--- config.mk ---
export PLATFORM = asap7
export DESIGN_NAME = bcd_converter_flat
export DESIGN_NICKNAME = d
export VERILOG_FILES = /design/src/rtl/bcd_pkg.sv /design/src/rtl/bcd_converter_if.sv /design/src/rtl/bcd_digit_cell.sv /design/src/rtl/bcd_converter.sv /design/src/flat_wrapper.sv
export SDC_FILE = /design/constraint.sdc
export NUM_CORES = 1
export LEC_CHECK = 0
export BUFFER_PORTS_ARGS = -buffer_cell BUFx3_ASAP7_75t_R
export CAP_MARGIN = 20
export CORE_MARGIN = 1.5
export CORE_UTILIZATION = 40
export CORNER = TC
export DETAILED_ROUTE_END_ITERATION = 8
export SLEW_MARGIN = 5
export SYNTH_ARGS = -nofsm -noshare
export SYNTH_HDL_FRONTEND = slang
export SYNTH_HIERARCHICAL = 1
export SYNTH_MINIMUM_KEEP_SIZE = 0
export SYNTH_SLANG_ARGS = --single-unit
--- constraint.sdc ---
# times in ps, capacitances in fF
create_clock -name clk -period 220 [get_ports clk]
set_input_delay 44 -clock clk [delete_from_list [all_inputs] [get_ports clk]]
set_output_delay 44 -clock clk [all_outputs]
set_load 5 [all_outputs]
--- src/rtl/bcd_pkg.sv ---
// Shared definitions for the binary-to-BCD converter.
//   BCD_DIGIT_W  width of one packed BCD digit
//   bcd_state_e  converter FSM states
//   bcd_add3     double-dabble correction of one digit
package bcd_pkg;

  localparam int unsigned BCD_DIGIT_W = 4;

  typedef enum logic [1:0] {
    IDLE  = 2'd0,
    SHIFT = 2'd1,
    DONE  = 2'd2
  } bcd_state_e;

  // A digit of 5 or more would exceed 9 once doubled; adding 3 first makes the
  // doubling carry correctly into the next digit.
  function automatic logic [BCD_DIGIT_W-1:0] bcd_add3(input logic [BCD_DIGIT_W-1:0] digit);
    return (digit >= 4'd5) ? digit + 4'd3 : digit;
  endfunction

endpackage

--- src/rtl/bcd_converter_if.sv ---
// Handshake bundle of the binary-to-BCD converter.
//   in_valid/in_ready/bin_in           operand handshake (producer -> converter)
//   out_valid/out_ready                result handshake (converter -> consumer)
//   bcd_out/overflow/neg               result payload
// Modports: master = producer/consumer side, slave = converter side.
interface bcd_converter_if #(
  parameter int unsigned BIN_W  = 12,
  parameter int unsigned DIGITS = 4
);
  import bcd_pkg::*;

  logic                          in_valid;
  logic                          in_ready;
  logic [BIN_W-1:0]              bin_in;
  logic                          out_valid;
  logic                          out_ready;
  logic [BCD_DIGIT_W*DIGITS-1:0] bcd_out;
  logic                          overflow;
  logic                          neg;

  modport master (
    output in_valid, bin_in, out_ready,
    input  in_ready, out_valid, bcd_out, overflow, neg
  );

  modport slave (
    input  in_valid, bin_in, out_ready,
    output in_ready, out_valid, bcd_out, overflow, neg
  );

endinterface

--- src/rtl/bcd_digit_cell.sv ---
// One stage of the double-dabble digit chain: correct the digit, then shift it
// left by one taking shift_in as the new LSB.
//   digit       current digit value
//   shift_in    bit arriving from the next-lower digit (or the operand)
//   digit_next  corrected and shifted digit
//   shift_out   bit leaving toward the next-higher digit
module bcd_digit_cell
  import bcd_pkg::*;
(
  input  logic [BCD_DIGIT_W-1:0] digit,
  input  logic                   shift_in,
  output logic [BCD_DIGIT_W-1:0] digit_next,
  output logic                   shift_out
);

  logic [BCD_DIGIT_W-1:0] corrected;

  always_comb begin
    corrected  = bcd_add3(digit);
    digit_next = {corrected[BCD_DIGIT_W-2:0], shift_in};
    shift_out  = corrected[BCD_DIGIT_W-1];
  end

endmodule

--- src/rtl/bcd_converter.sv ---
// Sequential binary-to-BCD converter (double dabble, one operand bit per cycle).
// Parameters: BIN_W (1..32) operand width, DIGITS (1..10) BCD digits produced.
// Ports:
//   clk    rising-edge clock
//   n_rst  asynchronous active-low reset
//   bus    bcd_converter_if.slave: operand/result handshakes, bcd_out, overflow, neg
// Optional feature: define BCD_SIGNED_EN to treat bin_in as two's complement
// (neg reports the sign, the magnitude is converted). Default build is unsigned
// with neg tied low.
module bcd_converter
  import bcd_pkg::*;
#(
  parameter int unsigned BIN_W  = 12,
  parameter int unsigned DIGITS = 4
) (
  input logic             clk,
  input logic             n_rst,
  bcd_converter_if.slave  bus
);

  localparam int unsigned BCD_W = BCD_DIGIT_W * DIGITS;
  localparam int unsigned CNT_W = (BIN_W > 1) ? $clog2(BIN_W) : 1;
  localparam logic [BCD_W-1:0] NINES = {DIGITS{4'h9}};

  if (BIN_W < 1 || BIN_W > 32) begin : g_bin_w_check
    $error("bcd_converter: BIN_W must be within 1..32");
  end
  if (DIGITS < 1 || DIGITS > 10) begin : g_digits_check
    $error("bcd_converter: DIGITS must be within 1..10");
  end

  bcd_state_e       state_q, state_d;
  logic [BIN_W-1:0] op_q, op_d;
  logic [BCD_W-1:0] dig_q, dig_d;
  logic [BCD_W-1:0] res_q, res_d;
  logic [CNT_W-1:0] cnt_q, cnt_d;
  logic             ovf_q, ovf_d;
`ifdef BCD_SIGNED_EN
  logic             neg_q, neg_d;
`endif

  // Digit chain: the operand MSB enters digit 0, carries ripple upward, and
  // whatever leaves the top digit marks the value as too large.
  logic [DIGITS:0]  carry;
  logic [BCD_W-1:0] dig_shifted;

  assign carry[0] = op_q[BIN_W-1];

  for (genvar i = 0; i < DIGITS; i++) begin : g_cell
    bcd_digit_cell u_cell (
      .digit      (dig_q[i*BCD_DIGIT_W +: BCD_DIGIT_W]),
      .shift_in   (carry[i]),
      .digit_next (dig_shifted[i*BCD_DIGIT_W +: BCD_DIGIT_W]),
      .shift_out  (carry[i+1])
    );
  end

  always_comb begin
    state_d = state_q;
    op_d    = op_q;
    dig_d   = dig_q;
    res_d   = res_q;
    cnt_d   = cnt_q;
    ovf_d   = ovf_q;
`ifdef BCD_SIGNED_EN
    neg_d   = neg_q;
`endif
    unique case (state_q)
      IDLE: begin
        if (bus.in_valid) begin
`ifdef BCD_SIGNED_EN
          // The most negative value negates to itself, which is exactly its
          // magnitude when read as unsigned.
          neg_d = bus.bin_in[BIN_W-1];
          op_d  = bus.bin_in[BIN_W-1] ? (~bus.bin_in + BIN_W'(1)) : bus.bin_in;
`else
          op_d  = bus.bin_in;
`endif
          dig_d   = '0;
          cnt_d   = '0;
          ovf_d   = 1'b0;
          state_d = SHIFT;
        end
      end
      SHIFT: begin
        op_d  = op_q << 1;
        dig_d = dig_shifted;
        ovf_d = ovf_q | carry[DIGITS];
        cnt_d = cnt_q + 1'b1;
        if (cnt_q == CNT_W'(BIN_W - 1)) begin
          res_d   = (ovf_q | carry[DIGITS]) ? NINES : dig_shifted;
          state_d = DONE;
        end
      end
      DONE: begin
        if (bus.out_ready) begin
          state_d = IDLE;
        end
      end
      default: state_d = IDLE;
    endcase
  end

  always_ff @(posedge clk or negedge n_rst) begin
    if (!n_rst) begin
      state_q <= IDLE;
      op_q    <= '0;
      dig_q   <= '0;
      res_q   <= '0;
      cnt_q   <= '0;
      ovf_q   <= 1'b0;
`ifdef BCD_SIGNED_EN
      neg_q   <= 1'b0;
`endif
    end else begin
      state_q <= state_d;
      op_q    <= op_d;
      dig_q   <= dig_d;
      res_q   <= res_d;
      cnt_q   <= cnt_d;
      ovf_q   <= ovf_d;
`ifdef BCD_SIGNED_EN
      neg_q   <= neg_d;
`endif
    end
  end

  assign bus.in_ready  = (state_q == IDLE);
  assign bus.out_valid = (state_q == DONE);
  assign bus.bcd_out   = res_q;
  assign bus.overflow  = ovf_q;
`ifdef BCD_SIGNED_EN
  assign bus.neg       = neg_q;
`else
  assign bus.neg       = 1'b0;
`endif

endmodule

--- src/flat_wrapper.sv ---
// flat-port wrapper written by rule: the top's interface ports become plain ports
module bcd_converter_flat import bcd_pkg::*;
#(
  parameter int unsigned BIN_W  = 12,
  parameter int unsigned DIGITS = 4
)
  (clk, n_rst, bus_in_valid, bus_bin_in, bus_out_ready, bus_in_ready, bus_out_valid, bus_bcd_out, bus_overflow, bus_neg);
  bcd_converter_if #(.BIN_W(BIN_W), .DIGITS(DIGITS)) bus_i ();
  input logic clk;
  input logic n_rst;
  input wire logic [$bits(bus_i.in_valid)-1:0] bus_in_valid;
  input wire logic [$bits(bus_i.bin_in)-1:0] bus_bin_in;
  input wire logic [$bits(bus_i.out_ready)-1:0] bus_out_ready;
  output wire logic [$bits(bus_i.in_ready)-1:0] bus_in_ready;
  output wire logic [$bits(bus_i.out_valid)-1:0] bus_out_valid;
  output wire logic [$bits(bus_i.bcd_out)-1:0] bus_bcd_out;
  output wire logic [$bits(bus_i.overflow)-1:0] bus_overflow;
  output wire logic [$bits(bus_i.neg)-1:0] bus_neg;
  assign bus_i.in_valid = bus_in_valid;
  assign bus_i.bin_in = bus_bin_in;
  assign bus_i.out_ready = bus_out_ready;
  assign bus_in_ready = bus_i.in_ready;
  assign bus_out_valid = bus_i.out_valid;
  assign bus_bcd_out = bus_i.bcd_out;
  assign bus_overflow = bus_i.overflow;
  assign bus_neg = bus_i.neg;
  bcd_converter #(.BIN_W(BIN_W), .DIGITS(DIGITS)) u_core (.clk(clk), .n_rst(n_rst), .bus(bus_i));
endmodule
# Word level (Yosys, flattened, before mapping)
# Cells that the tools add are included.
dict set report totals {
  regBits 51
  word_cells 44
  out_inout_bits 20
  inputBits 16
}
dict set report op_classes {
  reduce_logical 5
  n_addsub 5
  order_cmp 4
  eq_ne 6
  bitwise_logic 1
  mux 17
}
# operator n
set ops {}
lappend ops {{2-to-1 mux 16 bit} 2}
lappend ops {{one-hot mux 16 bit (2 select lines)} 1}
lappend ops {{one-hot mux 12 bit (2 select lines)} 1}
lappend ops {{2-to-1 mux 4 bit} 5}
lappend ops {{adder 4 x 2 -> 4 bit, second input constant} 4}
lappend ops {{>= comparator 4 x 3 -> 1 bit, second input constant} 4}
lappend ops {{2-to-1 mux 12 bit} 1}
lappend ops {{one-hot mux 4 bit (2 select lines)} 1}
lappend ops {{2-to-1 mux 2 bit} 3}
lappend ops {{one-hot mux 2 bit (3 select lines)} 1}
lappend ops {{adder 4 x 1 -> 4 bit, second input constant} 1}
lappend ops {{== test 4 bit, second input constant} 1}
lappend ops {{!= test 2 bit, second input constant} 2}
lappend ops {{AND reduction 2 bit} 2}
lappend ops {{AND reduction 3 bit} 1}
lappend ops {{== test 2 x 1 -> 1 bit, second input constant} 1}
lappend ops {{== test 2 bit, second input constant} 1}
lappend ops {{zero test 2 bit} 1}
lappend ops {{!= test 2 x 1 -> 1 bit, second input constant} 1}
lappend ops {{one-hot mux 1 bit (2 select lines)} 1}
lappend ops {{nonzero test 2 bit} 1}
lappend ops {{2-to-1 mux 1 bit} 1}
lappend ops {{OR 1 bit} 1}

# Logic depth before layout (Yosys ltp)
# Gate-level depths: netlist of run 1.
dict set report logic_depth {
  depth_word 4
  ltp_mapped 8
}

# Hierarchy
# Netlist of run 1, hierarchy kept.
# module seq_area_each_um2 area_each_um2 cells_each instances
set modules_own_cells {}
lappend modules_own_cells {bcd_converter 19.333 33.607 222 1}
lappend modules_own_cells {bcd_digit_cell 0.000 1.356 14 4}

# Worst setup path before layout of run 1
# OpenSTA, ideal clock, no wires.
dict set report synth_path {
  kind {register to register}
  start {register u_core.cnt_q[1]}
  end {register u_core.res_q[11], in the netlist u_core/bus.bcd_out[11]}
  stages_incl_launch_ff 6
  t_required_ps 211.5
  path_slack_ps -31.5
  arrival_ps 243.0
  cell_sequence {DFFASRHQNx1 > OR2x2 > OR5x2 > BUFx6f > OR3x1 > OA21x2}
}
dict set report synth_via {
  elab_chain_len 2
}
# item line
set synth_rtl {}
lappend synth_rtl {{start, declared} bcd_converter.sv:36} ;# logic [CNT_W-1:0] cnt_q, cnt_d;
lappend synth_rtl {{start signal, assigned} bcd_converter.sv:120} ;# cnt_q <= cnt_d;
lappend synth_rtl {{== test 4 bit} bcd_converter.sv:90} ;# if (cnt_q == CNT_W'(BIN_W - 1)) begin
lappend synth_rtl {{AND reduction 2 bit (no line)} n/a}
lappend synth_rtl {{end signal, assigned} bcd_converter.sv:119} ;# res_q <= res_d;
lappend synth_rtl {{end, declared} bcd_converter.sv:35} ;# logic [BCD_W-1:0] res_q, res_d;
# Every way passes these cells.
# A chain may end at the register's enable or synchronous reset.

# Worst setup path in the final report of run 1
dict set report layout_path {
  start {register u_core.state_q[1]}
  end {output port bus_out_valid}
}
dict set report layout_via {
  elab_chain_len 1
}
# item line
set layout_rtl {}
lappend layout_rtl {{start, declared} bcd_converter.sv:32} ;# bcd_state_e state_q, state_d;
lappend layout_rtl {{start signal, assigned} bcd_converter.sv:116} ;# state_q <= state_d;
lappend layout_rtl {{== test 2 bit} bcd_converter.sv:129} ;# assign bus.out_valid = (state_q == DONE);
lappend layout_rtl {{end, declared} flat_wrapper.sv:15} ;# output wire logic [$bits(bus_i.out_valid)-1:0] bus_out_valid;
# Every way passes these cells.

==> metrics.yaml, run 1 <==
outcome:
  status: "finished with violations"
  violations: "negative setup slack"
timing:
  finalCritPeriodShare_pct: 117
  setup_ws_ps: -38.3
  finalHoldViolations: 0
  setup_viol: 53
  max_slew.worst_pin.slew_ps: 161
  drv_slew: 0
  period_needed_ps: 258
  slew_headroom_pct: 49.6
  hold_slack_ps: 11.7
  skew_ps: 6.89
  rsz0062_at_grt: "yes"
  fmax_ghz: 3.87
clock_tree:
  cts_root_buffer: "BUFx2"
  cts_buffers: 5
  cts_htree_levels: 2
  tritoncts: "built"
  clkSinkCount: 51
  clk_latency_ps: 60
  cts_max_path_buffers: 2
  path_clk_slew_ps: 50
cells_and_area:
  fillers: 543
  multi_input_area_um2: 16.1
  fin_nets: 420
  n_antenna_cell: 0
  final_common_cell: "BUFx3"
  final_cell_area_um2: 51.7
  fin_cells: 477
  final_util_pct: 54.1
  area_growth_pct: 32.3
  final_cell_mix: "BUFx3, INVx1, DFFASRHQNx1, TIEHIx1, AO32x1"
  layout-drive-gt1-share_pct: 38.0
  regArea_um2: 19.3
job:
  maxCapViolCount: 0
placed_design:
  port-buffer-count: 34
  dp_cells: 444
  hpwl_um: 557
  finalWeightedCongestion: 0.516
  pre_cts_ws_ps: -14.5
  postPlaceCellArea_um2: 47.5
worst_setup_path:
  r2r_cells: 7
  critPathLaunchType: "register"
  worstPathArrival_ps: 214
  critPathCaptureType: "primary output"
  critical_path_peak_fanout: 2
  cp.required_ps: 176
  crit_type: "reg2out"
floorplan:
  initial_core_util_pct: 40.9
  core_um2: 95.5
  rows: 36
  die_w_um: 12.9
  pin_count: 36
  dieArea_um2: 166
  fp.dieH_um: 12.9
power_and_ir_drop:
  p_sw_mw: 0.695
  vdd_drop_max_v: 0.00888
  power_frac_seq_pct: 28.8
  combPwrFrac_pct: 63.1
  p_leak_nw: 39.6
  powerDensity_nw_per_um2: 33300
  p_sw_share_pct: 40.4
  clock_power_share_pct: 8.0
  internal_power_mw: 1.03
detailed_routing:
  routed-via-count: 3019
  ant_nets: 0
  drc: 0
  viasPerCell: 6.33
  wl_um: 813
  dr.pass1.iters: 4
  wire_per_inst_um: 1.70
  drt_iter0_drc: 69
yosys:
  syn_area_per_cell_um2: 0.140
  synth-seq-cells: 51
  ys_types: 24
  synth_cells: 278
  seq_area_frac_synth_pct: 49.5
  yosysWarnings: 37
  synth.cell_area_um2: 39.0
worst_hold_path:
  min_path_type: "in2reg"
  hold_depth: 4
global_route:
  grt_usage_pct: 6.00
  grt_pass1_wl_um: 1300
  grt_overflow: 0
  grt_max_degree: 52
  grt_pass1_vias: 2800
==> final timing paths <==
check | from | to | slack (ps)
min in group asynchronous | n_rst | u_core/dig_q[14] | 15
max in group asynchronous | n_rst | u_core/dig_q[2] | 164
max | u_core/state_q[1] | bus_out_valid | -38
min reg2reg | u_core/op_q[5] | u_core/op_q[5] | 55
min | bus_bin_in[7] | u_core/op_q[7] | 12
max reg2reg | u_core/state_q[1] | u_core/op_q[3] | -26
==> worst max-delay path: stages, from the launching register on <==
cell and delay (ps):
DFFASRHQNx1 75, INVx1 21, BUFx6f 20, AND2x4 19, BUFx6f 18
==> cell families (layout without fill, tap and decap cells) <==
logic type	Yosys count	count (layout)	share of synthesized area [%]
xor gates and xnor gates	4	4	1.64
other	2	52	0.224
buffers and inverters	79	155	10.8
and+or+nand+nor	46	47	10.5
AOI/OAI and AO/OA	96	96	27.3
DFF	51	51	49.5
==> power groups by stage <==
stage | Clock (mW) | Combinational (mW) | Sequential [mW]
floorplan | 0 | 0.791 | 0.508
global placement | 0 | 0.984 | 0.508
detailed placement | 0 | 0.993 | 0.509
CTS | 0.140 | 1.06 | 0.497
global route | 0.149 | 1.14 | 0.503
finish | 0.138 | 1.09 | 0.496
==> layer usage <==
layer  wire length [um]  up-vias  part of all wire (%)  global-route usage [%]
M4                   54       26                   6.6                    1.76
M1                    -     1149                     -                       -
M2                  315     1717                    39                    13.0
M5                   25        0                   3.1                    1.78
M7                    0        -                     0                       0
M6                    0        0                     0                       0
M3                  418      127                    51                    12.6
==> per-stage QoR <==
stage | TNS [ps] | power [mW]
floorplan | -189 | 1.30
global placement | -168 | 1.49
detailed placement | -242 | 1.50
CTS | -414 | 1.69
global route | -1077 | 1.79
finish | -726 | 1.72
==> sequential cells by signal (all words and copies together) (netlist names) <==
| signal | flops |
|---|---|
| u_core/state_q | 2 |
| u_core/bus.overflow | 1 |
| u_core/cnt_q | 4 |
| u_core/dig_q | 16 |
| u_core/op_q | 12 |
| u_core/bus.bcd_out | 16 |
==> cell type report <==
class	count	share of cell area (%)
flip-flops and latches	51	37.4
clock buffers	6	1.04
inverters	60	5.31
tie cells	52	4.40
clock inverters	2	0.367
repair buffers	87	16.2
well taps	72	4.06
multi-input cells	147	31.2
==> synthesized netlist by cell type <==
cell type / count / area (um2)
XOR2x2: 4 / 0.642
NAND2x1: 3 / 0.262
AND3x1: 3 / 0.262
OA211x2: 19 / 2.22
OA21x2: 14 / 1.43
INVx2: 4 / 0.233
NOR2x1: 14 / 1.22
AO21x2: 4 / 0.408
TIELOx1: 1 / 0.0437
OAI21x1: 6 / 0.700
AO21x1: 10 / 0.875
BUFx2: 17 / 1.24
OR5x2: 1 / 0.131
DFFASRHQNx1: 51 / 19.3
AND2x2: 4 / 0.350
BUFx6f: 2 / 0.292
AO32x1: 26 / 3.03
OR3x1: 19 / 1.66
AND4x1: 1 / 0.102
AOI21x1: 16 / 1.87
AOI22x1: 1 / 0.146
INVx1: 56 / 2.45
TIEHIx1: 1 / 0.0437
OR2x2: 1 / 0.0875
==> timing repair <==
action	CTS	global route
resized for setup	25	7
setup buffers	12	6
cloned	2	2
setup endpoints to repair	47	53
hold buffers	2	2
pin swaps	23	17
hold endpoints to repair	2	2
No activity file was read; power rests on OpenSTA's default activity.
==> run 2: changes to the inputs <==
- CORE_UTILIZATION: 40 -> 53
- PLACE_DENSITY: not set -> 0.78
- SKIP_CTS_REPAIR_TIMING: not set -> 1
==> metrics.yaml, run 2 (synthesized netlist as in run 1, its figures left out) <==
timing:
  max_slew.worst_pin.slew_ps: 153
  finalCritPeriodShare_pct: 115
  slew_headroom_pct: 52.1
  finalHoldViolations: 0
  rsz0062_at_grt: "yes"
  period_needed_ps: 252
  setup_viol: 31
  skew_ps: 6.50
  fmax_ghz: 3.97
  setup_ws_ps: -32.2
  drv_slew: 0
floorplan:
  core_um2: 71.4
  fp.dieH_um: 11.6
  rows: 31
  pin_count: 36
  die_w_um: 11.6
  initial_core_util_pct: 54.7
  dieArea_um2: 134
cells_and_area:
  final_util_pct: 69.0
  final_cell_mix: "BUFx3, INVx1, DFFASRHQNx1, TIEHIx1, AO32x1"
  final_common_cell: "BUFx3"
  final_cell_area_um2: 49.3
  fillers: 405
  fin_nets: 406
  area_growth_pct: 26.3
  fin_cells: 451
  layout-drive-gt1-share_pct: 35.2
  n_antenna_cell: 0
worst_setup_path:
  rrSetupSlack_ps: -20
  r2r_cells: 7
  critPathCaptureType: "primary output"
  worst_path_dominant_cell_family: "flip-flops"
  crit_chain: "INVx1, BUFx6f, AND2x4, BUFx6f"
  cpPeakStageDelay_ps: 68
  cp.required_ps: 176
  critical_path_peak_fanout: 7
  r2r_end: "u_core/op_q[4]"
  cp_slowest_cell: "DFFASRHQNx1"
  worstReg2RegStart: "u_core/state_q[1]"
  worstPathArrival_ps: 208
  crit_top_cell: "BUFx6f"
  critPathLaunchType: "register"
  crit_type: "reg2out"
  worst-path-buf-inv: 3
clock_tree:
  cts_buffers: 5
  clkSinkCount: 51
  cts_max_path_buffers: 2
  path_clk_slew_ps: 40
  cts_htree_levels: 2
  cts_root_buffer: "BUFx2"
  tritoncts: "built"
  clk_latency_ps: 56
placed_design:
  finalWeightedCongestion: 0.544
  dp_cells: 433
  port-buffer-count: 34
  hpwl_um: 528
  postPlaceCellArea_um2: 47.1
detailed_routing:
  drt_iter0_drc: 135
  viasPerCell: 6.57
  ant_nets: 0
  routed-via-count: 2965
  dr.pass1.iters: 2
  wl_um: 756
  drc: 0
  wire_per_inst_um: 1.68
global_route:
  grt_usage_pct: 6.74
  grt_overflow: 0
  grt_pass1_wl_um: 1210
  grt_max_degree: 52
  grt_pass1_vias: 2669
outcome:
  violations: "negative setup slack"
  status: "finished with violations"
power_and_ir_drop:
  vdd_drop_max_v: 0.00778
  powerDensity_nw_per_um2: 33400
  p_leak_nw: 35.5
worst_hold_path:
  min_path_type: "in2async"
job:
  maxCapViolCount: 0
==> run 2: changes by cell type in the layout (fill, tap and decap cells not counted), sizes merged <==
cell / before / now
INV: 62 / 60
BUF: 93 / 79
==> run 2: layer usage <==
metal / global-route usage [%] / up-vias / wire length, um
M1: - / 1119 / -
M2: 14.9 / 1632 / 269
M3: 14.1 / 192 / 388
M4: 2.19 / 22 / 79
M5: 1.62 / 0 / 19
M6: 0 / 0 / 0
M7: 0 / - / 0
==> run 2: per-stage QoR <==
step	total power [mW]	setup slack [ps]	hold WS [ps]	TNS, ps
3_3_place_gp	1.48	-11.0	57.1	-95.7
6_report	1.65	-32.2	5.51	-336
2_1_floorplan	1.30	-19.7	22.8	-189
5_1_grt	1.71	-41.0	2.30	-586
3_5_place_dp	1.50	-15.8	57.8	-146
4_1_cts	1.60	-45.5	1.75	-330
==> run 2: layout make-up <==
class,count,area [um2],share of cell area (%)
tie cells,52,2.27,4.62
clock buffers,6,0.437,0.888
multi-input cells,147,15.8,32.1
repair buffers,73,6.84,13.9
inverters,60,2.76,5.59
flip-flops and latches,51,19.3,39.2
well taps,62,1.81,3.67
==> run 2: worst reg2reg max path, delay by kind of cell (launching register included) <==
family / cells / stage delay, ps
AO/OA/AOI/OAI: 2 / 52
AND/OR/NAND/NOR: 1 / 25
buffers and inverters: 4 / 81
flip-flops: 1 / 67
==> run 2: power breakdown <==
part	total (mW)	internal (mW)	switching [mW]
combinational	1.04	0.506	0.535
clock	0.106	0.0279	0.0779
sequential	0.500	0.441	0.0595
==> run 2: how the worst max path moves through the flow <==
stage	startpoint	to	slack, ps	depth (start not counted)
floorplan	u_core/cnt_q[0]	u_core/bus.bcd_out[11]	-20	6
global placement	u_core/dig_q[13]	u_core/bus.bcd_out[5]	-11	7
detailed placement	u_core/dig_q[13]	u_core/bus.bcd_out[2]	-16	7
CTS	u_core/state_q[1]	bus_out_valid	-46	4
global route	u_core/state_q[1]	bus_out_valid	-41	4
finish	u_core/state_q[1]	bus_out_valid	-32	4
==> run 3: changes to the inputs <==
- CTS_CLUSTER_DIAMETER: not set -> 50
- TNS_END_PERCENT: not set -> 20
==> metrics.yaml, run 3 (synthesized netlist as in run 1, its figures left out) <==
outcome:
  status: "finished with violations"
  violations: "negative hold slack, negative setup slack"
global_route:
  grt_usage_pct: 6.65
  grt_max_degree: 52
  grt_pass1_wl_um: 1200
  grt_overflow: 0
  grt_pass1_vias: 2645
detailed_routing:
  viasPerCell: 6.44
  ant_nets: 0
  routed-wl-m4_um: 88
  drc: 0
  route.m3.wl_um: 387
  wl_m2_um: 248
  wl_um: 746
  drt_iter0_drc: 92
  routed-via-count: 2917
  dr.pass1.iters: 4
  wire_per_inst_um: 1.65
floorplan:
  fp.dieH_um: 11.6
  pin_count: 36
  initial_core_util_pct: 54.7
  dieArea_um2: 134
  die_w_um: 11.6
  rows: 31
  core_um2: 71.4
clock_tree:
  clk_latency_ps: 58
  cts_buffers: 5
  cts_root_buffer: "BUFx2"
  cts_max_path_buffers: 2
  tritoncts: "built"
  clkSinkCount: 51
  path_clk_slew_ps: 46
  cts_htree_levels: 2
job:
  maxCapViolCount: 0
power_and_ir_drop:
  vdd_drop_max_v: 0.00823
  p_leak_nw: 36.6
  powerDensity_nw_per_um2: 34000
worst_setup_path:
  cp.required_ps: 176
  rrSetupSlack_ps: -27
  critPathCaptureType: "primary output"
  crit_type: "reg2out"
  critPathLaunchType: "register"
  worstPathArrival_ps: 211
  critical_path_peak_fanout: 4
timing:
  setup_ws_ps: -35.4
  setup_viol: 30
  hold_slack_ps: -3.12
  finalCritPeriodShare_pct: 116
  max_slew.worst_pin.slew_ps: 168
  period_needed_ps: 255
  fmax_ghz: 3.92
  drv_slew: 0
  slew_headroom_pct: 47.6
  rsz0062_at_grt: "yes"
  finalHoldViolations: 2
  skew_ps: 5.75
cells_and_area:
  final_cell_mix: "BUFx3, INVx1, DFFASRHQNx1, TIEHIx1, AO32x1"
  layout-drive-gt1-share_pct: 36.1
  fin_nets: 406
  final_common_cell: "BUFx3"
  final_util_pct: 69.7
  n_antenna_cell: 0
  area_growth_pct: 27.6
placed_design:
  finalWeightedCongestion: 0.540
  hpwl_um: 542
  port-buffer-count: 34
  pre_cts_ws_ps: -17.7
worst_hold_path:
  min_path_type: "in2async"
-- run 3: cell count changes in the layout (fill, tap and decap cells not counted), moves of 2 or more --
| cell | previous run | this run |
|---|---|---|
| AND3x2 | 0 | 2 |
| BUFx4f | 4 | 1 |
| AND2x4 | 1 | 3 |
| BUFx6f | 6 | 9 |
| AND2x2 | 3 | 1 |
-- run 3: layout make-up --
class	instances	area [um2]
fillers	374	21.6
repair buffers	73	6.91
tie cells	52	2.27
well taps	62	1.81
inverters	60	2.80
multi-input cells	147	15.9
clock inverters	1	0.0729
clock buffers	7	0.744
flip-flops and latches	51	19.3
-- run 3: power by group --
group          switching (mW)  internal, mW  leakage, nW
Combinational           0.533         0.513         27.0
Clock                  0.0865        0.0595        0.964
Sequential             0.0604         0.440         8.67
-- run 3: metrics by stage --
step	power [mW]	area, um2	std cells	setup TNS [ps]
3_3_place_gp	1.49	47.2	434	-166
4_1_cts	1.64	48.0	442	-473
2_1_floorplan	1.29	41.3	328	-252
3_5_place_dp	1.50	47.2	434	-245
6_report	1.69	49.8	453	-445
5_1_grt	1.75	49.8	453	-644
-- run 3: final timing paths --
kind / start / end / depth (start not counted)
setup / recovery: u_core/state_q[1] / bus_out_valid / 4
hold / removal: n_rst / u_core/dig_q[14] / 1
setup reg to reg: u_core/state_q[1] / u_core/op_q[8] / 7
hold reg to reg: u_core/op_q[6] / u_core/op_q[6] / 1
max in group asynchronous: n_rst / u_core/bus.bcd_out[7] / 1
min in group clk: bus_in_valid / u_core/op_q[0] / 2
-- run 3: critical path: stages, from the launching register on --
cell	delay, ps
DFFASRHQNx1	73
INVx1	20
BUFx6f	21
AND2x4	19
BUFx6f	18
-- run 3: per-layer routing --
metal / GRT usage (%) / part of all wire (%)
M4: 2.19 / 12
M6: 0 / 0
M3: 13.9 / 52
M7: 0 / 0
M2: 14.5 / 33
M5: 1.86 / 2.8
